This run uses the IHP SG13G2 PDK with a modified .lib file. The gates' delay, capacitance and power values were changed, so the results differ from those of the original IHP SG13G2. The other PDK files (.lef, .gds, wire RC) are unchanged.

## src/rtl/otter_lsu_pkg.sv

```systemverilog
// Shared state encoding, access-size constants and lane helpers for the OTTER load/store unit.
package otter_lsu_pkg;

  typedef enum logic [1:0] {
    IDLE  = 2'd0,
    ISSUE = 2'd1,
    CAPT  = 2'd2,
    DONE  = 2'd3
  } lsu_state_t;

  localparam logic [1:0] SZ_BYTE = 2'd0;
  localparam logic [1:0] SZ_HALF = 2'd1;
  localparam logic [1:0] SZ_WORD = 2'd2;
  localparam logic [1:0] SZ_ILL  = 2'd3;

  localparam logic [31:0] IO_BASE_DEFAULT = 32'h0001_0000;

  // Accesses that Memory cannot serve from a single aligned word.
  function automatic logic needs_split(input logic [1:0] size, input logic [1:0] off);
    return ((size == SZ_HALF) && (off == 2'd3)) || ((size == SZ_WORD) && (off != 2'd0));
  endfunction

  function automatic logic [2:0] split_count(input logic [1:0] size);
    return (size == SZ_HALF) ? 3'd2 : 3'd4;
  endfunction

  function automatic logic [7:0] byte_lane(input logic [31:0] data, input logic [1:0] idx);
    logic [7:0] b;
    case (idx)
      2'd0:    b = data[7:0];
      2'd1:    b = data[15:8];
      2'd2:    b = data[23:16];
      default: b = data[31:24];
    endcase
    return b;
  endfunction

endpackage

```

## src/rtl/otter_lsu_extend.sv

```systemverilog
// Combinational sign/zero extension of right-justified load data (sign=1 means unsigned).
module otter_lsu_extend
  import otter_lsu_pkg::*;
(
  input  logic [31:0] i_data,
  input  logic [1:0]  i_size,
  input  logic        i_sign,
  output logic [31:0] o_data
);

  always_comb begin
    o_data = i_data;
    case (i_size)
      SZ_BYTE: o_data = {{24{~i_sign & i_data[7]}}, i_data[7:0]};
      SZ_HALF: o_data = {{16{~i_sign & i_data[15]}}, i_data[15:0]};
      default: o_data = i_data;
    endcase
  end

endmodule

```

## src/rtl/otter_lsu.sv

```systemverilog
// OTTER load/store unit on Memory port 2; splits misaligned accesses into byte accesses.
// Optional: define OTTER_LSU_MISALIGN_TRAP_EN to reject split-eligible requests with RSP_ERR.
module otter_lsu
  import otter_lsu_pkg::*;
#(
  parameter logic [31:0] IO_BASE = IO_BASE_DEFAULT
) (
  input  logic        i_clk,
  input  logic        i_rst_n,
  input  logic        i_req_valid,
  output logic        o_req_ready,
  input  logic        i_req_we,
  input  logic [31:0] i_req_addr,
  input  logic [31:0] i_req_wdata,
  input  logic [1:0]  i_req_size,
  input  logic        i_req_sign,
  output logic        o_rsp_valid,
  output logic [31:0] o_rsp_data,
  output logic        o_rsp_err,
  output logic        o_mem_rden2,
  output logic        o_mem_we2,
  output logic [31:0] o_mem_addr2,
  output logic [31:0] o_mem_din2,
  output logic [1:0]  o_mem_size,
  output logic        o_mem_sign,
  input  logic [31:0] i_mem_dout2
);

`ifdef OTTER_LSU_MISALIGN_TRAP_EN
  localparam logic TRAP_EN = 1'b1;
`else
  localparam logic TRAP_EN = 1'b0;
`endif

  lsu_state_t  r_state, w_state_nxt;
  logic [2:0]  r_k, w_k_nxt, r_n, w_n_nxt, w_k_inc;
  logic [31:0] r_addr, w_addr_nxt, r_wdata, w_wdata_nxt, r_asm, w_asm_nxt;
  logic [1:0]  r_size, w_size_nxt;
  logic        r_sign, w_sign_nxt, r_we, w_we_nxt;
  logic        r_split, w_split_nxt, r_err, w_err_nxt;
  logic        w_req_io, w_req_split, w_last;

  logic        r_req_ready, r_rsp_valid, r_rsp_err;
  logic        r_mem_rden2, r_mem_we2, r_mem_sign;
  logic [31:0] r_rsp_data, r_mem_addr2, r_mem_din2;
  logic [1:0]  r_mem_size;

  logic        w_active, w_done_nxt, w_mem_sign_nxt;
  logic [1:0]  w_ext_size, w_mem_size_nxt;
  logic [31:0] w_ext, w_mem_addr_nxt, w_mem_din_nxt, w_rsp_data_nxt;

  // Next-state and request-context logic.
  always_comb begin
    w_req_io    = (i_req_addr >= IO_BASE);
    w_req_split = !w_req_io && needs_split(i_req_size, i_req_addr[1:0]);
    w_k_inc     = r_k + 3'd1;
    w_last      = (w_k_inc == r_n);
    w_state_nxt = r_state;
    w_k_nxt     = r_k;
    w_n_nxt     = r_n;
    w_addr_nxt  = r_addr;
    w_wdata_nxt = r_wdata;
    w_asm_nxt   = r_asm;
    w_size_nxt  = r_size;
    w_sign_nxt  = r_sign;
    w_we_nxt    = r_we;
    w_split_nxt = r_split;
    w_err_nxt   = r_err;
    case (r_state)
      IDLE: begin
        if (i_req_valid) begin
          w_addr_nxt  = i_req_addr;
          w_wdata_nxt = i_req_wdata;
          w_size_nxt  = i_req_size;
          w_sign_nxt  = i_req_sign;
          w_we_nxt    = i_req_we;
          w_split_nxt = w_req_split;
          w_n_nxt     = w_req_split ? split_count(i_req_size) : 3'd1;
          w_k_nxt     = 3'd0;
          w_asm_nxt   = 32'd0;
          if (i_req_size == SZ_ILL) begin
            w_err_nxt   = 1'b1;
            w_state_nxt = DONE;
          end else if (TRAP_EN && w_req_split) begin
            w_err_nxt   = 1'b1;
            w_state_nxt = DONE;
          end else begin
            w_err_nxt   = 1'b0;
            w_state_nxt = ISSUE;
          end
        end else begin
          w_state_nxt = IDLE;
        end
      end
      ISSUE: begin
        if (r_we) begin
          w_k_nxt     = w_k_inc;
          w_state_nxt = w_last ? DONE : ISSUE;
        end else begin
          w_state_nxt = CAPT;
        end
      end
      CAPT: begin
        if (r_split) begin
          case (r_k[1:0])
            2'd0:    w_asm_nxt[7:0]   = i_mem_dout2[7:0];
            2'd1:    w_asm_nxt[15:8]  = i_mem_dout2[7:0];
            2'd2:    w_asm_nxt[23:16] = i_mem_dout2[7:0];
            default: w_asm_nxt[31:24] = i_mem_dout2[7:0];
          endcase
        end else begin
          w_asm_nxt = i_mem_dout2;
        end
        w_k_nxt     = w_k_inc;
        w_state_nxt = w_last ? DONE : ISSUE;
      end
      DONE:    w_state_nxt = IDLE;
      default: w_state_nxt = IDLE;
    endcase
  end

  // Unsplit data arrives already sized by Memory, so only assembled bytes are extended here.
  assign w_ext_size = w_split_nxt ? w_size_nxt : SZ_WORD;

  otter_lsu_extend u_extend (
    .i_data (w_asm_nxt),
    .i_size (w_ext_size),
    .i_sign (w_sign_nxt),
    .o_data (w_ext)
  );

  // Memory-port and response values for the coming cycle; CAPT keeps ISSUE's address/size/sign.
  always_comb begin
    w_active   = (w_state_nxt == ISSUE) || (w_state_nxt == CAPT);
    w_done_nxt = (w_state_nxt == DONE);
    if (w_active) begin
      w_mem_addr_nxt = w_addr_nxt + {29'd0, w_k_nxt};
      if (w_split_nxt) begin
        w_mem_size_nxt = SZ_BYTE;
        w_mem_sign_nxt = 1'b1;
        w_mem_din_nxt  = w_we_nxt ? {24'd0, byte_lane(w_wdata_nxt, w_k_nxt[1:0])} : 32'd0;
      end else begin
        w_mem_size_nxt = w_size_nxt;
        w_mem_sign_nxt = w_sign_nxt;
        w_mem_din_nxt  = w_we_nxt ? w_wdata_nxt : 32'd0;
      end
    end else begin
      w_mem_addr_nxt = 32'd0;
      w_mem_size_nxt = 2'd0;
      w_mem_sign_nxt = 1'b0;
      w_mem_din_nxt  = 32'd0;
    end
    if (w_done_nxt && !w_we_nxt && !w_err_nxt) begin
      w_rsp_data_nxt = w_ext;
    end else begin
      w_rsp_data_nxt = 32'd0;
    end
  end

  // State and request-context registers.
  always_ff @(posedge i_clk) begin
    if (!i_rst_n) begin
      r_state <= IDLE;
      r_k     <= 3'd0;
      r_n     <= 3'd1;
      r_addr  <= 32'd0;
      r_wdata <= 32'd0;
      r_asm   <= 32'd0;
      r_size  <= 2'd0;
      r_sign  <= 1'b0;
      r_we    <= 1'b0;
      r_split <= 1'b0;
      r_err   <= 1'b0;
    end else begin
      r_state <= w_state_nxt;
      r_k     <= w_k_nxt;
      r_n     <= w_n_nxt;
      r_addr  <= w_addr_nxt;
      r_wdata <= w_wdata_nxt;
      r_asm   <= w_asm_nxt;
      r_size  <= w_size_nxt;
      r_sign  <= w_sign_nxt;
      r_we    <= w_we_nxt;
      r_split <= w_split_nxt;
      r_err   <= w_err_nxt;
    end
  end

  // Output registers, loaded with the values belonging to the next state.
  always_ff @(posedge i_clk) begin
    if (!i_rst_n) begin
      r_req_ready <= 1'b1;
      r_rsp_valid <= 1'b0;
      r_rsp_err   <= 1'b0;
      r_rsp_data  <= 32'd0;
      r_mem_rden2 <= 1'b0;
      r_mem_we2   <= 1'b0;
      r_mem_addr2 <= 32'd0;
      r_mem_din2  <= 32'd0;
      r_mem_size  <= 2'd0;
      r_mem_sign  <= 1'b0;
    end else begin
      r_req_ready <= (w_state_nxt == IDLE);
      r_rsp_valid <= w_done_nxt;
      r_rsp_err   <= w_done_nxt && w_err_nxt;
      r_rsp_data  <= w_rsp_data_nxt;
      r_mem_rden2 <= (w_state_nxt == ISSUE) && !w_we_nxt;
      r_mem_we2   <= (w_state_nxt == ISSUE) && w_we_nxt;
      r_mem_addr2 <= w_mem_addr_nxt;
      r_mem_din2  <= w_mem_din_nxt;
      r_mem_size  <= w_mem_size_nxt;
      r_mem_sign  <= w_mem_sign_nxt;
    end
  end

  assign o_req_ready = r_req_ready;
  assign o_rsp_valid = r_rsp_valid;
  assign o_rsp_err   = r_rsp_err;
  assign o_rsp_data  = r_rsp_data;
  assign o_mem_rden2 = r_mem_rden2;
  assign o_mem_we2   = r_mem_we2;
  assign o_mem_addr2 = r_mem_addr2;
  assign o_mem_din2  = r_mem_din2;
  assign o_mem_size  = r_mem_size;
  assign o_mem_sign  = r_mem_sign;

endmodule
```

## config.mk

```make
export PLATFORM = ihp-sg13g2
export DESIGN_NAME = otter_lsu
export DESIGN_NICKNAME = d
export VERILOG_FILES = /design/src/rtl/otter_lsu_pkg.sv /design/src/rtl/otter_lsu_extend.sv /design/src/rtl/otter_lsu.sv
export SDC_FILE = /design/constraint.sdc
export NUM_CORES = 1
export LEC_CHECK = 0
export ABC_AREA = 1
export BUFFER_PORTS_ARGS = -buffer_cell sg13g2_buf_1
export CAP_MARGIN = 25
export CORE_MARGIN = 22
export CORE_UTILIZATION = 45
export CTS_BUF_LIST = sg13g2_buf_4
export DETAILED_ROUTE_END_ITERATION = 8
export HOLD_SLACK_MARGIN = 0.08
export LIB_FILES = /design/modified/sg13g2_stdcell_typ_1p20V_25C.lib
export PLACE_DENSITY = 0.78
export SLEW_MARGIN = 25
export SYNTH_ARGS = -nofsm -noshare
export SYNTH_HDL_FRONTEND = slang
export SYNTH_SLANG_ARGS = --single-unit
```

## constraint.sdc

```tcl
create_clock -name i_clk -period 4.73 [get_ports i_clk]
set_input_delay 1.419 -clock i_clk [delete_from_list [all_inputs] [get_ports i_clk]]
set_output_delay 1.419 -clock i_clk [all_outputs]
set_load 0.03 [all_outputs]
```

## ihp-sg13g2_excerpts/config.mk

```make
# Excerpt of ihp-sg13g2/config.mk
# A value set with ?= is a default, which the design's own settings replace.
export DONT_USE_CELLS += \
sg13g2_lgcp_1 \
sg13g2_sighold \
sg13g2_slgcp_1 \
sg13g2_dfrbp_2
export CORE_MARGIN ?= 17.5
export PLACE_DENSITY ?= 0.65
export MIN_ROUTING_LAYER    ?= Metal2
export MAX_ROUTING_LAYER    ?= Metal5
```

## ihp-sg13g2_excerpts/tech.lef

```lef
# Excerpt of ihp-sg13g2/lef/sg13g2_tech.lef
LAYER Metal2
  TYPE ROUTING ;
  DIRECTION VERTICAL ;
  PITCH 0.48 ;
  WIDTH 0.20 ;
END Metal2
LAYER Metal3
  TYPE ROUTING ;
  DIRECTION HORIZONTAL ;
  PITCH 0.42 ;
  WIDTH 0.20 ;
END Metal3
LAYER Metal4
  TYPE ROUTING ;
  DIRECTION VERTICAL ;
  PITCH 0.48 ;
  WIDTH 0.20 ;
END Metal4
LAYER Metal5
  TYPE ROUTING ;
  DIRECTION HORIZONTAL ;
  PITCH 0.42 ;
  WIDTH 0.20 ;
END Metal5
# Excerpt of ihp-sg13g2/lef/sg13g2_stdcell.lef
SITE CoreSite
  CLASS CORE ;
  SIZE 0.48 BY 3.78 ;
END CoreSite
```

## ihp-sg13g2_excerpts/setRC.tcl

```tcl
# Excerpt of ihp-sg13g2/setRC.tcl
# Resistance in kohm and capacitance in pF, per um of wire. Final timing uses extracted values instead.
set_layer_rc -layer Metal2 -resistance 2.53519E-03 -capacitance 1.69121E-04
set_layer_rc -layer Metal3 -resistance 1.54329E-03 -capacitance 1.82832E-04
set_layer_rc -layer Metal4 -resistance 6.31424E-04 -capacitance 1.66454E-04
set_layer_rc -layer Metal5 -resistance 6.84051E-04 -capacitance 8.57431E-05
set_wire_rc -signal -resistance 2.07259E-03 -capacitance 1.73072E-04
set_wire_rc -clock -resistance 2.48603E-03 -capacitance 1.44812E-04
```

## ihp-sg13g2_excerpts/modified/cells.lib

```liberty
/* modified .lib (not the original values) */
/* Excerpt of the modified library that the flow read. It holds, for a selection of cell families,
   the type with the most instances after synthesis of run 1. Some cells of the worst setup path
   after synthesis of run 1 are included. Delay tables are given for some arcs of that path, cut to
   the rows and columns near its slews and loads. Where several tables fit an arc's edges, the
   slowest sets its delay; tables that set no delay on this path are left out. Further tables are
   examples, with their first few index points only. Everything else is left out. */
/* /design/modified/sg13g2_stdcell_typ_1p20V_25C.lib (modified) */
library (sg13g2_stdcell_typ_1p20V_25C) {
  delay_model : table_lookup;
  capacitive_load_unit (1,pf);
  leakage_power_unit : "1pW";
  time_unit : "1ns";
  voltage_unit : "1V";
  nom_voltage : 1.2;
  power_lut_template (POWER_7x7ds1) {
    variable_1 : input_transition_time;
    variable_2 : total_output_net_capacitance;
  }
  lu_table_template (TIMING_DELAY_7x7ds1) {
    variable_1 : input_net_transition;
    variable_2 : total_output_net_capacitance;
  }
  power_lut_template (passive_POWER_7x1ds1) {
    variable_1 : input_transition_time;
  }
  cell (sg13g2_a21oi_1) {
    area : 9.072;
    cell_leakage_power : 45.7908;
    pin (Y) {
      direction : "output";
      function : "!((A1*A2)+B1)";
      internal_power () {
        related_pin : "B1";
        rise_power (POWER_7x7ds1) {
          index_1 ("0.0186, 0.0966");
          index_2 ("0.001, 0.0234, 0.039");
          values ( \
            "0.00275597, 0.00330585, 0.00325512", \
            "0.00268293, 0.00300001, 0.00305904" \
          );
        }
      }
    }
    pin (A1) {
      direction : "input";
      capacitance : 0.00394824;
    }
    pin (A2) {
      direction : "input";
      capacitance : 0.00399483;
    }
    pin (B1) {
      direction : "input";
      capacitance : 0.00377056;
    }
  }
  cell (sg13g2_a21oi_2) {
    area : 14.5152;
    pin (Y) {
      direction : "output";
      function : "!((A1*A2)+B1)";
      timing () {
        related_pin : "B1";
        timing_sense : negative_unate;
        timing_type : combinational;
        when : "(A1 * !A2)";
        cell_rise (TIMING_DELAY_7x7ds1) {
          index_1 ("0.0186, 0.0966");
          index_2 ("0.001, 0.0468");
          values ( \
            "0.0285414, 0.125811", \
            "0.0468986, 0.150828" \
          );
        }
      }
    }
    pin (A1) {
      direction : "input";
      capacitance : 0.00761508;
    }
    pin (A2) {
      direction : "input";
      capacitance : 0.00796517;
    }
    pin (B1) {
      direction : "input";
      capacitance : 0.00738854;
    }
  }
  cell (sg13g2_and2_1) {
    area : 9.072;
    cell_leakage_power : 55.044;
    pin (X) {
      direction : "output";
      function : "(A*B)";
      timing () {
        related_pin : "A";
        timing_sense : positive_unate;
        timing_type : combinational;
        cell_fall (TIMING_DELAY_7x7ds1) {
          index_1 ("0.0186, 0.0966, 0.174");
          index_2 ("0.001, 0.0234");
          values ( \
            "0.043413, 0.0864695", \
            "0.0692519, 0.113382", \
            "0.0853568, 0.130721" \
          );
        }
      }
    }
    pin (A) {
      direction : "input";
      capacitance : 0.00254256;
    }
    pin (B) {
      direction : "input";
      capacitance : 0.00253612;
    }
  }
  cell (sg13g2_buf_1) {
    area : 7.2576;
    cell_leakage_power : 47.4363;
    pin (X) {
      direction : "output";
      function : "A";
    }
    pin (A) {
      direction : "input";
      capacitance : 0.00305558;
    }
  }
  cell (sg13g2_buf_4) {
    area : 14.5152;
    pin (X) {
      direction : "output";
      function : "A";
      timing () {
        related_pin : "A";
        timing_sense : positive_unate;
        timing_type : combinational;
        cell_fall (TIMING_DELAY_7x7ds1) {
          index_1 ("0.0186, 0.0966");
          index_2 ("0.001, 0.0936");
          values ( \
            "0.0586979, 0.119047", \
            "0.0938544, 0.155152" \
          );
        }
      }
    }
    pin (A) {
      direction : "input";
      capacitance : 0.0049979;
    }
  }
  cell (sg13g2_dfrbpq_1) {
    area : 48.9888;
    cell_leakage_power : 387.992;
    pin (Q) {
      direction : "output";
      function : "IQ";
      timing () {
        related_pin : "CLK";
        timing_sense : non_unate;
        timing_type : rising_edge;
        cell_rise (TIMING_DELAY_7x7ds1) {
          index_1 ("0.0186, 0.0966, 0.174");
          index_2 ("0.001, 0.0234, 0.039");
          values ( \
            "0.109418, 0.155089, 0.18541", \
            "0.135718, 0.181791, 0.212194", \
            "0.153686, 0.199675, 0.23007" \
          );
        }
      }
    }
    pin (CLK) {
      direction : "input";
      capacitance : 0.00398834;
      internal_power () {
        rise_power (passive_POWER_7x1ds1) {
          index_1 ("0.0186, 0.0966, 0.174");
          values ( \
            "0.0122619, 0.0118332, 0.0118625" \
          );
        }
      }
    }
    pin (D) {
      direction : "input";
      capacitance : 0.00204425;
    }
    pin (RESET_B) {
      direction : "input";
      capacitance : 0.00732479;
    }
    ff (IQ,IQN) {
      clear : "RESET_B'";
      clocked_on : "CLK";
      next_state : "D";
    }
  }
  cell (sg13g2_inv_1) {
    area : 5.4432;
    cell_leakage_power : 23.9412;
    pin (Y) {
      direction : "output";
      function : "!(A)";
      timing () {
        related_pin : "A";
        timing_sense : negative_unate;
        timing_type : combinational;
        cell_rise (TIMING_DELAY_7x7ds1) {
          index_1 ("0.0186, 0.0966");
          index_2 ("0.001, 0.0234");
          values ( \
            "0.0203591, 0.0840479", \
            "0.0394351, 0.126105" \
          );
        }
      }
    }
    pin (A) {
      direction : "input";
      capacitance : 0.00283878;
    }
  }
  cell (sg13g2_nand2_1) {
    area : 7.2576;
    cell_leakage_power : 58.4968;
    pin (Y) {
      direction : "output";
      function : "!(A*B)";
      timing () {
        related_pin : "A";
        timing_sense : negative_unate;
        timing_type : combinational;
        cell_rise (TIMING_DELAY_7x7ds1) {
          index_1 ("0.0186, 0.0966");
          index_2 ("0.001, 0.0234");
          values ( \
            "0.0161298, 0.0616708", \
            "0.031031, 0.0919542" \
          );
        }
      }
      internal_power () {
        related_pin : "B";
        rise_power (POWER_7x7ds1) {
          index_1 ("0.0186, 0.0966, 0.174");
          index_2 ("0.001, 0.0234, 0.039");
          values ( \
            "0.00232096, 0.00249651, 0.00246714", \
            "0.00213945, 0.00233454, 0.00234072", \
            "0.00227787, 0.00226116, 0.00230532" \
          );
        }
      }
    }
    pin (A) {
      direction : "input";
      capacitance : 0.00375171;
    }
    pin (B) {
      direction : "input";
      capacitance : 0.00387156;
    }
  }
  cell (sg13g2_nor2_1) {
    area : 7.2576;
    cell_leakage_power : 35.6571;
    pin (Y) {
      direction : "output";
      function : "!(A+B)";
    }
    pin (A) {
      direction : "input";
      capacitance : 0.00413532;
    }
    pin (B) {
      direction : "input";
      capacitance : 0.00396992;
    }
  }
  cell (sg13g2_nor2b_2) {
    area : 12.7008;
    pin (Y) {
      direction : "output";
      function : "!(A+!B_N)";
      timing () {
        related_pin : "B_N";
        timing_sense : positive_unate;
        timing_type : combinational;
        cell_rise (TIMING_DELAY_7x7ds1) {
          index_1 ("0.0186, 0.0966");
          index_2 ("0.001, 0.0468");
          values ( \
            "0.0730583, 0.199003", \
            "0.108423, 0.234478" \
          );
        }
      }
    }
    pin (A) {
      direction : "input";
      capacitance : 0.00771344;
    }
    pin (B_N) {
      direction : "input";
      capacitance : 0.00364544;
    }
  }
  cell (sg13g2_o21ai_1) {
    area : 9.072;
    cell_leakage_power : 69.652;
    pin (Y) {
      direction : "output";
      function : "!((A1+A2)*B1)";
      timing () {
        related_pin : "A1";
        timing_sense : negative_unate;
        timing_type : combinational;
        cell_rise (TIMING_DELAY_7x7ds1) {
          index_1 ("0.0186, 0.0966, 0.174");
          index_2 ("0.001, 0.0234");
          values ( \
            "0.0735256, 0.24599", \
            "0.104883, 0.281635", \
            "0.125272, 0.312142" \
          );
        }
      }
    }
    pin (A1) {
      direction : "input";
      capacitance : 0.00472017;
    }
    pin (A2) {
      direction : "input";
      capacitance : 0.00467684;
    }
    pin (B1) {
      direction : "input";
      capacitance : 0.00449348;
    }
  }
  cell (sg13g2_or2_1) {
    area : 9.072;
    cell_leakage_power : 45.958;
    pin (X) {
      direction : "output";
      function : "(A+B)";
      timing () {
        related_pin : "A";
        timing_sense : positive_unate;
        timing_type : combinational;
        cell_rise (TIMING_DELAY_7x7ds1) {
          index_1 ("0.0186, 0.0966, 0.174");
          index_2 ("0.001, 0.0234");
          values ( \
            "0.052421, 0.113777", \
            "0.0869833, 0.148826", \
            "0.109272, 0.171924" \
          );
        }
      }
    }
    pin (A) {
      direction : "input";
      capacitance : 0.00377719;
    }
    pin (B) {
      direction : "input";
      capacitance : 0.00351459;
    }
  }
  cell (sg13g2_tiehi) {
    area : 7.2576;
    cell_leakage_power : 21.4845;
    pin (L_HI) {
      direction : "output";
      function : "1";
    }
  }
  cell (sg13g2_xnor2_1) {
    area : 14.5152;
    cell_leakage_power : 122.703;
    pin (Y) {
      direction : "output";
      function : "!(A^B)";
      timing () {
        related_pin : "B";
        timing_sense : non_unate;
        timing_type : combinational;
        cell_rise (TIMING_DELAY_7x7ds1) {
          index_1 ("0.0186, 0.0966, 0.174");
          index_2 ("0.001, 0.0234");
          values ( \
            "0.044783, 0.1712", \
            "0.0716671, 0.205412", \
            "0.0885277, 0.237972" \
          );
        }
      }
    }
    pin (A) {
      direction : "input";
      capacitance : 0.00567801;
    }
    pin (B) {
      direction : "input";
      capacitance : 0.00513919;
    }
  }
}
```

The following results are with the modified .lib, not the original.
# Cells and area after synthesis of run 1, for the excerpt's cell types
# synth_cells_by_type
lib_cell	n	total_area_um2
dfrbpq_1	214	10483.6
a21oi_1	147	1333.6
nand2_1	142	1030.6
nor2_1	138	1001.5
inv_1	119	647.7
and2_1	66	598.8
o21ai_1	65	589.7
buf_1	49	355.6
nor2b_2	5	63.5
xnor2_1	3	43.5
a21oi_2	2	29.0
buf_4	1	14.5
or2_1	1	9.1
tiehi	1	7.3
other types (17)	159	1620.0
total	1112	17828.0

# Cell delays on the worst setup path before layout of run 1
# OpenSTA, ideal clock, no wires.
# synth_launch
path_kind	input to register
port_arrival_ns	1.4190
# synth_arcs
lib_cell	pins	edges	input_transition_ns	fanout	load_pF	arc_delay_ns
nand3_1	C to Y	rise to fall	0.0000	1	0.0048	0.0523
buf_4	A to X	fall to fall	0.0470	9	0.0431	0.0991
and2_1	A to X	fall to fall	0.0448	1	0.0072	0.0641
a21oi_2	B1 to Y	fall to rise	0.0258	3	0.0122	0.0541
xnor2_1	B to Y	rise to rise	0.0548	2	0.0107	0.1134
nand2_2	B to Y	rise to fall	0.1150	4	0.0138	0.0663
nand2_1	A to Y	fall to rise	0.0441	1	0.0038	0.0273
nand4_1	A to Y	rise to fall	0.0258	4	0.0190	0.1448
nor2b_2	A to Y	fall to rise	0.1693	3	0.0108	0.0912
nand4_1	A to Y	rise to fall	0.0795	3	0.0152	0.1379
nor2b_2	A to Y	fall to rise	0.1433	4	0.0143	0.0980
nand4_1	A to Y	rise to fall	0.0880	4	0.0190	0.1632
nor2b_2	A to Y	fall to rise	0.1712	5	0.0222	0.1317
nand2_2	A to Y	rise to fall	0.1193	3	0.0141	0.0630
nor2_2	B to Y	fall to rise	0.0493	5	0.0256	0.1109
nand2_2	A to Y	rise to fall	0.1158	4	0.0180	0.0701
nor2b_2	A to Y	fall to rise	0.0562	5	0.0217	0.0980
nand2_2	A to Y	rise to fall	0.1026	1	0.0037	0.0404
nand2_1	A to Y	fall to rise	0.0279	1	0.0037	0.0236
nor2b_2	B_N to Y	rise to rise	0.0299	1	0.0020	0.0810
# synth_capture
t_arrival_ns	3.1492
required_ns	4.6466
setup_slack_ns	1.4974

The following results are with the modified .lib, not the original.
==> metrics.md, run 1 <==
| Metric | Value |
|---|---|
| CP Data Required Time | `5.02 ns` |
| PwrDens | `215 nW/µm²` |
| Critical path arrival | `3.89 ns` |
| Max-slew headroom | `0.849` |
| Sequential-to-total area share from yosys stat | `0.588` |
| Final Hold Viols | `0` |
| R2R depth | `21` |
| Final instance area | `22000 µm²` |
| Final critical-path required period | `3.60 ns` |
| Clock Latency Late Sink | `0.39 ns` |
| Mapped cell area | `17800 µm²` |
| Worst Skew | `0.0230 ns` |
| Final HPWL DP | `31700 µm` |
| FF-to-FF Start | `r_state[1]` |
| CTS H-tree depth | `3` |
| DR iter-0 viols | `482` |
| CP startpoint kind | `primary input` |
| Final Cycle Share | `0.761` |
| Routed Antenna Nets | `0` |
| Max-Cap Viols | `0` |
| Leakage | `475 nW` |
| Core area | `39100 µm²` |
| Share of cells above drive strength 1 | `0.0599` |
| Slew at the pin with the worst max-slew slack | `0.380 ns` |
| Placement Rows | `52` |
| I/O Buffers | `206` |
| Area growth, synth to finish | `23.1%` |
| First-pass GRT wire length | `59600 µm` |
| Routed wire length | `38900 µm` |
| Final Setup Violations | `0` |
| Num tapcells | `0` |
| Avg Cell Area, Syn | `16.0 µm²` |
| R2r setup slk | `2.06 ns` |
| Max Slew Vio Count | `0` |
| Antenna Cells | `0` |
| # clock sinks | `214` |
| Drt via density | `5.12` |
| Postcts setup bufs | `0` |
| Max-fanout violation count | `0` |
| Total negative slack | `0 ns` |
| Dpl cell area | `20900 µm²` |
| DR vias | `8287` |
| Die H | `243 µm` |
| Leading cell type in the layout, fill and taps excluded | `buf_1` |
| Worst vdd ir | `2990 µV` |
| Synth Warn # | `1` |
| Drt pass-1 iters | `5` |
| CTS resizes | `0` |
| Unrepaired setup endpoints after global routing | `false` |
| Die W | `243 µm` |
| Hold WC Path Type | `flip-flop to flip-flop` |
| CTS Buf Count | `44` |
| Syn Inst Count | `1112` |
| I/O Pins | `207` |
| Area contributors post-synth | `dfrbpq_1 59%, a21oi_1 7.5%, nand2_1 5.8%` |
| Clock root cell | `buf_4` |
| Number of global-route vias before repair | `8494` |
| CTS Buffer Depth | `3` |
| Synth area leader | `dfrbpq_1` |
| Status | `finished, final reports clean` |
| Final #Nets | `1698` |
| Reg2reg end | `o_mem_addr2[30]` |
| Antenna violations before repair | `0` |
| Highest-count cells in the layout ignoring fill and taps | `279 x buf_1, 214 x dfrbpq_1, 214 x tiehi, 147 x a21oi_1, 142 x nand2_1` |
| Routability cong. | `0.557` |
| Fill count | `2224` |
| Hold Path Sink | `r_n[0]` |
| CTS Hold Bufs | `0` |
| Critical path class | `primary input to flip-flop` |
| F_max | `278 MHz` |
| GRT Total Usage | `0.0877` |
| Register area | `10500 µm²` |
| Synth top area share | `0.588` |
| Multi-input gate area | `6200 µm²` |
| Initial Utilization | `0.456` |
| Worst Setup End Kind | `flip-flop` |
| Full die area | `59100 µm²` |
| Drt drc | `0` |
| Synth cell types | `31` |
| Synthesized flop and latch total | `214` |
| GRT overflow | `0` |
| CTS tree | `built` |
| Clock Pin Slew Worst Setup and Hold Paths | `0.05 ns` |
| Avg WL per Cell | `24.0 µm` |
| Largest net degree at the start of global routing | `9` |
| Hold path cells | `1` |
| Worst hold path startpoint | `r_n[0]` |
| Critical path peak fanout | `7` |
[kinds of logic after synthesis]
kind of cell           Yosys count  share of synthesized area
AND/OR/NAND/NOR                484                      0.223
AO/OA/AOI/OAI                  232                      0.122
flip-flops                     214                      0.588
buffers and inverters          177                     0.0639
XOR/XNOR                         4                    0.00326
other                            1                   0.000407
[cells in the mapped netlist]
cell and n:
a21o_1 9, a21oi_1 147, a21oi_2 2, a221oi_1 1
a22oi_1 8, and2_1 66, and3_1 4, buf_1 49
buf_2 2, buf_4 1, buf_8 3, dfrbpq_1 214
inv_1 119, inv_4 3, nand2_1 142, nand2_2 12
nand2b_1 49, nand2b_2 1, nand3_1 33, nand4_1 9
nor2_1 138, nor2_2 3, nor2b_1 5, nor2b_2 5
nor3_1 12, nor4_1 4, o21ai_1 65, or2_1 1
tiehi 1, xnor2_1 3, xor2_1 1
[stage by stage]
step / hold slack, ns / setup slack [ns] / util / std cells / power [W]
final: 0.238 / 1.13 / 0.562 / 1620 / 0.00472
after floorplan: 0.212 / 1.50 / - / 1325 / 0.00340
after CTS: 0.238 / 1.18 / 0.562 / 1620 / 0.00474
after global placement: 0.218 / 0.953 / 0.536 / 1549 / 0.00357
after detailed placement: 0.228 / 0.773 / 0.536 / 1549 / 0.00359
after global routing: 0.246 / 0.967 / 0.562 / 1620 / 0.00489
[how the worst max path moves through the flow]
stage / start / end / slack (ns) / cells after the start
CTS: i_req_valid / o_mem_addr2[30] / 1.18 / 21
detailed placement: i_req_valid / o_mem_addr2[30] / 0.77 / 21
global placement: i_req_valid / o_mem_addr2[30] / 0.95 / 21
floorplan: i_req_valid / o_mem_addr2[30] / 1.50 / 20
global route: i_req_valid / o_mem_addr2[30] / 0.97 / 21
finish: i_req_valid / o_mem_addr2[30] / 1.13 / 21
[layout make-up]
| class | count | share of cell area |
|---|---|---|
| Clock buffer | 66 | 0.0436 |
| Clock inverter | 5 | 0.00248 |
| Inverter | 122 | 0.0310 |
| Multi-Input combinational cell | 720 | 0.282 |
| Sequential cell | 214 | 0.478 |
| Tie cell | 214 | 0.0707 |
| Timing Repair Buffer | 279 | 0.0922 |
[critical path: stages]
cell     delay (ns)
buf_1          0.11
nand3_1        0.24
inv_4          0.10
buf_1          0.17
a21oi_2        0.08
xnor2_1        0.12
nand2_2        0.07
nand2_1        0.03
nand4_1        0.18
nor2b_2        0.11
nand4_1        0.18
nor2b_2        0.14
nand4_1        0.21
nor2b_2        0.16
nand2_2        0.07
nor2_2         0.13
nand2_2        0.08
nor2b_2        0.12
nand2_2        0.04
nand2_1        0.03
nor2b_2        0.09
[report_power, final]
part	switching, W	total [W]	internal, W
Clock	0.000570	0.00118	0.000605
Combinational	0.000423	0.000628	0.000205
Sequential	0.0000328	0.00292	0.00289
Total	0.00103	0.00472	0.00370
[flip-flops by register name (all words and copies together), names as in the netlist, 2 cells and up]
| register | cells |
|---|---|
| o_rsp_data | 32 |
| o_mem_din2 | 32 |
| r_k | 3 |
| r_state | 2 |
| r_wdata | 32 |
| o_mem_addr2 | 32 |
| o_mem_size | 2 |
| r_addr | 32 |
| r_asm | 32 |
| r_n | 3 |
| r_size | 2 |
[layer usage]
metal,track usage,up-vias,wire [µm],part of all wire
Metal5,0,-,0,0
Metal1,-,4493,-,-
Metal2,0.229,3571,21100,0.54
Metal4,0.00149,0,1290,0.033
Metal3,0.131,223,16600,0.43
No activity file was read; power rests on OpenSTA's default activity.
==> run 2, diff against run 1 <==
==> constraint.sdc (replaced) <==
create_clock -name i_clk -period 3.5 [get_ports i_clk]
set_input_delay 1.05 -clock i_clk [delete_from_list [all_inputs] [get_ports i_clk]]
set_output_delay 1.05 -clock i_clk [all_outputs]
set_load 0.03 [all_outputs]
The following results are with the modified .lib, not the original.
==> metrics.md, run 2 (same netlist as run 1, synthesis figures left out) <==
| Metric | Value |
|---|---|
| Critical path arrival | `3.40 ns` |
| CTS H-tree depth | `3` |
| Die W | `243 µm` |
| Worst Skew | `0.0241 ns` |
| Drt pass-1 iters | `5` |
| Antenna Cells | `0` |
| Fin Hold WS | `0.236 ns` |
| F_max | `320 MHz` |
| CTS tree | `built` |
| Final #Nets | `1703` |
| Highest-count cells in the layout ignoring fill and taps | `281 x buf_1, 214 x dfrbpq_1, 214 x tiehi, 147 x a21oi_1, 142 x nand2_1` |
| Register area | `10500 µm²` |
| Postcts setup bufs | `0` |
| GRT Total Usage | `0.0870` |
| CP startpoint kind | `primary input` |
| Worst vdd ir | `7850 µV` |
| # clock sinks | `214` |
| Max-fanout violation count | `0` |
| Final Setup Violations | `0` |
| Crit path largest cell delay | `0.24 ns` |
| CTS Hold Bufs | `0` |
| Max Slew Vio Count | `0` |
| DR vias | `8325` |
| Pre-CTS setup slack | `0.0416 ns` |
| Hold WC Path Type | `flip-flop to flip-flop` |
| Num tapcells | `0` |
| Share of cells above drive strength 1 | `0.0627` |
| Area growth, synth to finish | `23.5%` |
| CP most frequent cell | `nor2b_2` |
| Core area | `39100 µm²` |
| Clock Pin Slew Worst Setup and Hold Paths | `0.05 ns` |
| Reg power frac | `0.617` |
| Max-Cap Viols | `0` |
| First-pass GRT wire length | `59000 µm` |
| Final Cycle Share | `0.892` |
| Routed Antenna Nets | `0` |
| Final Hold Viols | `0` |
| Post-Route Utilization | `0.564` |
| Routed wire length | `38800 µm` |
| Post-route setup slack | `0.379 ns` |
| Worst Setup End Kind | `flip-flop` |
| Hold path cells | `1` |
| I/O Buffers | `206` |
| I/O Pins | `207` |
| Full die area | `59100 µm²` |
| Routability cong. | `0.558` |
| Total negative slack | `0 ns` |
| PwrDens | `290 nW/µm²` |
| Avg WL per Cell | `23.9 µm` |
| Worst path depth | `21` |
| CP Data Required Time | `3.78 ns` |
| Multi-input gate area | `6200 µm²` |
| Leakage | `474 nW` |
| Combinational Power Share | `0.133` |
| CTS Buffer Depth | `3` |
| Critical path class | `primary input to flip-flop` |
| Fill count | `2223` |
| R2R depth | `21` |
| Cell Chain, Critical Path | `buf_1 -> nand3_1 -> inv_4 -> buf_2 -> nand2_1 -> inv_1 -> a21oi_1 -> inv_1 -> nand4_1 -> nor2b_2 -> nand4_1 -> nor2b_2 -> nand4_1 -> nor2b_2 -> nand2_2 -> nor2_2 -> nand2_2 -> nor2b_2 -> nand2_2 -> nand2_1 -> nor2b_2` |
| Die H | `243 µm` |
| GRT overflow | `0` |
| DR iter-0 viols | `518` |
| Slew at the pin with the worst max-slew slack | `0.401 ns` |
| Clock Latency Late Sink | `0.38 ns` |
| Clock root cell | `buf_4` |
| CTS resizes | `0` |
| NetSw | `0.00138 W` |
| Unrepaired setup endpoints after global routing | `false` |
| Final HPWL DP | `31800 µm` |
| Final critical-path required period | `3.12 ns` |
| Initial Utilization | `0.456` |
| Crit-path slowest cell | `nand3_1` |
| Status | `finished, final reports clean` |
| CTS Buf Count | `44` |
| Antenna violations before repair | `0` |
| Drt via density | `5.12` |
| Placement Rows | `52` |
| Number of global-route vias before repair | `8440` |
| Drt drc | `0` |
| Crit-path leading delay family | `simple AND/OR/NAND/NOR gates` |
| Max-slew headroom | `0.840` |
| Leading cell type in the layout, fill and taps excluded | `buf_1` |
| Clock share of power | `0.250` |
| CP bufs+invs | `5` |
| Switching fraction of total power | `0.216` |
| Cell internal pwr | `0.00501 W` |
| Largest net degree at the start of global routing | `9` |
| Critical path peak fanout | `8` |
| Overall power | `0.00640 W` |
-- run 2: power by group through the flow --
stage	Clock, W	Sequential (W)	Combinational (W)
2_1_floorplan	0	0.00405	0.000548
3_5_place_dp	0	0.00400	0.000847
3_3_place_gp	0	0.00400	0.000834
5_1_grt	0.00173	0.00395	0.000941
4_1_cts	0.00163	0.00395	0.000851
6_report	0.00160	0.00395	0.000852
-- run 2: cell type report --
class	instances	share of cell area
clock buffer	67	0.0442
multi-input combinational	720	0.281
tie	214	0.0705
clock inverter	6	0.00297
timing repair buffer	284	0.0939
inverter	122	0.0309
sequential	214	0.476
-- run 2: metrics by stage --
step	cells	area [µm²]
3_5_place_dp	1554	21000
4_1_cts	1627	22000
5_1_grt	1627	22000
2_1_floorplan	1325	19400
3_3_place_gp	1554	21000
6_report	1627	22000
-- run 2: worst paths after layout --
check / from / to / slack, ns
worst max-delay path: i_req_valid / o_mem_addr2[30] / 0.38
worst min-delay path: r_n[0] / r_n[0] / 0.24
worst max register to register: r_state[1] / o_mem_addr2[30] / 0.94
worst min register to register: r_n[0] / r_n[0] / 0.24
-- run 2: per-layer routing --
metal / vias up / track usage / routed length (µm)
Metal1: 4514 / - / -
Metal2: 3613 / 0.224 / 21200
Metal3: 196 / 0.132 / 16500
Metal4: 2 / 0.00194 / 1060
Metal5: - / 0 / 34
==> run 3, diff against run 2 <==
--- a/config.mk
+++ b/config.mk
@@ -7,10 +7,8 @@
 export LEC_CHECK = 0
 export ABC_AREA = 1
 export BUFFER_PORTS_ARGS = -buffer_cell sg13g2_buf_1
-export CAP_MARGIN = 25
 export CORE_MARGIN = 22
 export CORE_UTILIZATION = 45
-export CTS_BUF_LIST = sg13g2_buf_4
 export DETAILED_ROUTE_END_ITERATION = 8
 export HOLD_SLACK_MARGIN = 0.08
 export LIB_FILES = /design/modified/sg13g2_stdcell_typ_1p20V_25C.lib
The following results are with the modified .lib, not the original.
==> metrics.md, run 3 (same netlist as run 1, synthesis figures left out) <==
| Metric | Value |
|---|---|
| Max-Cap Viols | `0` |
| Clock Latency Late Sink | `0.31 ns` |
| Antenna Cells | `0` |
| Drt pass-1 iters | `5` |
| Num tapcells | `0` |
| Routability cong. | `0.558` |
| I/O Buffers | `206` |
| Final instance area | `22400 µm²` |
| First-pass GRT wire length | `58800 µm` |
| CP startpoint kind | `primary input` |
| CTS resizes | `0` |
| Worst vdd ir | `10800 µV` |
| Worst Setup End Kind | `flip-flop` |
| CTS Buffer Depth | `3` |
| Highest-count cells in the layout ignoring fill and taps | `281 x buf_1, 214 x dfrbpq_1, 214 x tiehi, 147 x a21oi_1, 142 x nand2_1` |
| F_max | `315 MHz` |
| GRT overflow | `0` |
| Worst hold path startpoint | `r_n[0]` |
| Critical path peak fanout | `8` |
| Routed wire length | `38700 µm` |
| Metal4 wire length | `993 µm` |
| Core area | `39100 µm²` |
| Hold Path Sink | `r_n[0]` |
| Avg WL per Cell | `24.4 µm` |
| Share of cells above drive strength 1 | `0.0397` |
| Final Hold Viols | `0` |
| Metal3 wire length | `16300 µm` |
| Number of global-route vias before repair | `8373` |
| Drt drc | `0` |
| Hold WC Path Type | `flip-flop to flip-flop` |
| PwrDens | `320 nW/µm²` |
| Clock Pin Slew Worst Setup and Hold Paths | `0.03 ns` |
| DR vias | `8190` |
| Antenna violations before repair | `0` |
| Status | `finished, final reports clean` |
| CTS H-tree depth | `2` |
| Max-slew headroom | `0.834` |
| Area growth, synth to finish | `25.5%` |
| Worst Skew | `0.00871 ns` |
| DR iter-0 viols | `533` |
| Dpl cell area | `21000 µm²` |
| Fin Hold WS | `0.231 ns` |
| # clock sinks | `214` |
| Die H | `243 µm` |
| Metal2 Wirelength | `21400 µm` |
| Largest net degree at the start of global routing | `9` |
| Final HPWL DP | `31800 µm` |
| Initial Utilization | `0.456` |
| CTS Hold Bufs | `0` |
| Drt via density | `5.16` |
| Max Slew Vio Count | `0` |
| R2r setup slk | `0.97 ns` |
| Post-route setup slack | `0.327 ns` |
| Full die area | `59100 µm²` |
| Routed Antenna Nets | `0` |
| Leading cell type in the layout, fill and taps excluded | `buf_1` |
| GRT Total Usage | `0.0863` |
| Fill count | `2175` |
| Postcts setup bufs | `0` |
| Critical path arrival | `3.40 ns` |
| I/O Pins | `207` |
| CP Data Required Time | `3.73 ns` |
| Hold path cells | `1` |
| Final Cycle Share | `0.907` |
| Final Setup Violations | `0` |
| Critical path class | `primary input to flip-flop` |
| Unrepaired setup endpoints after global routing | `false` |
| Reg2reg end | `o_mem_addr2[30]` |
| Placement Rows | `52` |
| Clock root cell | `buf_8` |
| Slew at the pin with the worst max-slew slack | `0.417 ns` |
| Leakage | `476 nW` |
| Final critical-path required period | `3.17 ns` |
| CTS Buf Count | `32` |
| CTS tree | `built` |
| Pre-CTS setup slack | `0.0416 ns` |
| Max-fanout violation count | `0` |
| FF-to-FF Start | `r_state[1]` |
| Die W | `243 µm` |
| R2R depth | `21` |
| Final #Nets | `1691` |
| Total negative slack | `0 ns` |
[run 3: cell types whose count changed in the layout (fill, tap and decap cells not counted), sizes merged]
| cell | previous run | this run |
|---|---|---|
| buf | 351 | 317 |
| inv | 128 | 123 |
[run 3: cell type report]
cell class | instances | area (µm²) | share of cell area
Clock inverter | 1 | 10.9 | 0.000486
Tie cell | 214 | 1550 | 0.0694
Inverter | 122 | 680 | 0.0304
Timing Repair Buffer | 284 | 2070 | 0.0923
Sequential cell | 214 | 10500 | 0.468
Clock buffer | 33 | 1390 | 0.0620
Multi-Input combinational cell | 720 | 6200 | 0.277
[run 3: per-stage QoR]
stage,power [W],std cells,utilization
after floorplan,0.00460,1325,-
after global placement,0.00483,1554,0.537
after detailed placement,0.00485,1554,0.537
after CTS,0.00719,1588,0.573
after global routing,0.00737,1588,0.573
final,0.00716,1588,0.573
[run 3: worst max-delay path by stage]
stage	from	endpoint	cells past startpoint
after floorplan	i_req_valid	o_mem_addr2[30]	20
after global placement	i_req_valid	o_mem_addr2[30]	21
after detailed placement	i_req_valid	o_mem_addr2[30]	21
after CTS	i_req_valid	o_mem_addr2[30]	21
after global routing	i_req_valid	o_mem_addr2[26]	20
final	i_req_valid	o_mem_addr2[30]	21
[run 3: worst max-delay path, cell delays in order]
cell and delay [ns]:
buf_1 0.10, nand3_1 0.24, inv_4 0.12, buf_2 0.13
nand2_1 0.04, inv_1 0.04, a21oi_1 0.06, inv_1 0.05
nand4_1 0.20, nor2b_2 0.11, nand4_1 0.17, nor2b_2 0.13
nand4_1 0.21, nor2b_2 0.18, nand2_2 0.08, nor2_2 0.13
nand2_2 0.08, nor2b_2 0.13, nand2_2 0.04, nand2_1 0.03
nor2b_2 0.09
[run 3: layer usage]
layer / up-vias / global-route usage / share of wire
Metal3: 182 / 0.130 / 0.42
Metal4: 0 / 0.000819 / 0.026
Metal2: 3548 / 0.225 / 0.55
Metal5: - / 0 / 0
Metal1: 4460 / - / -
[run 3: power by group]
part           internal, W  total, W  switching (W)
registers          0.00393   0.00397      0.0000463
logic             0.000280  0.000853       0.000572
clock network      0.00146   0.00233       0.000876
total              0.00566   0.00716        0.00149
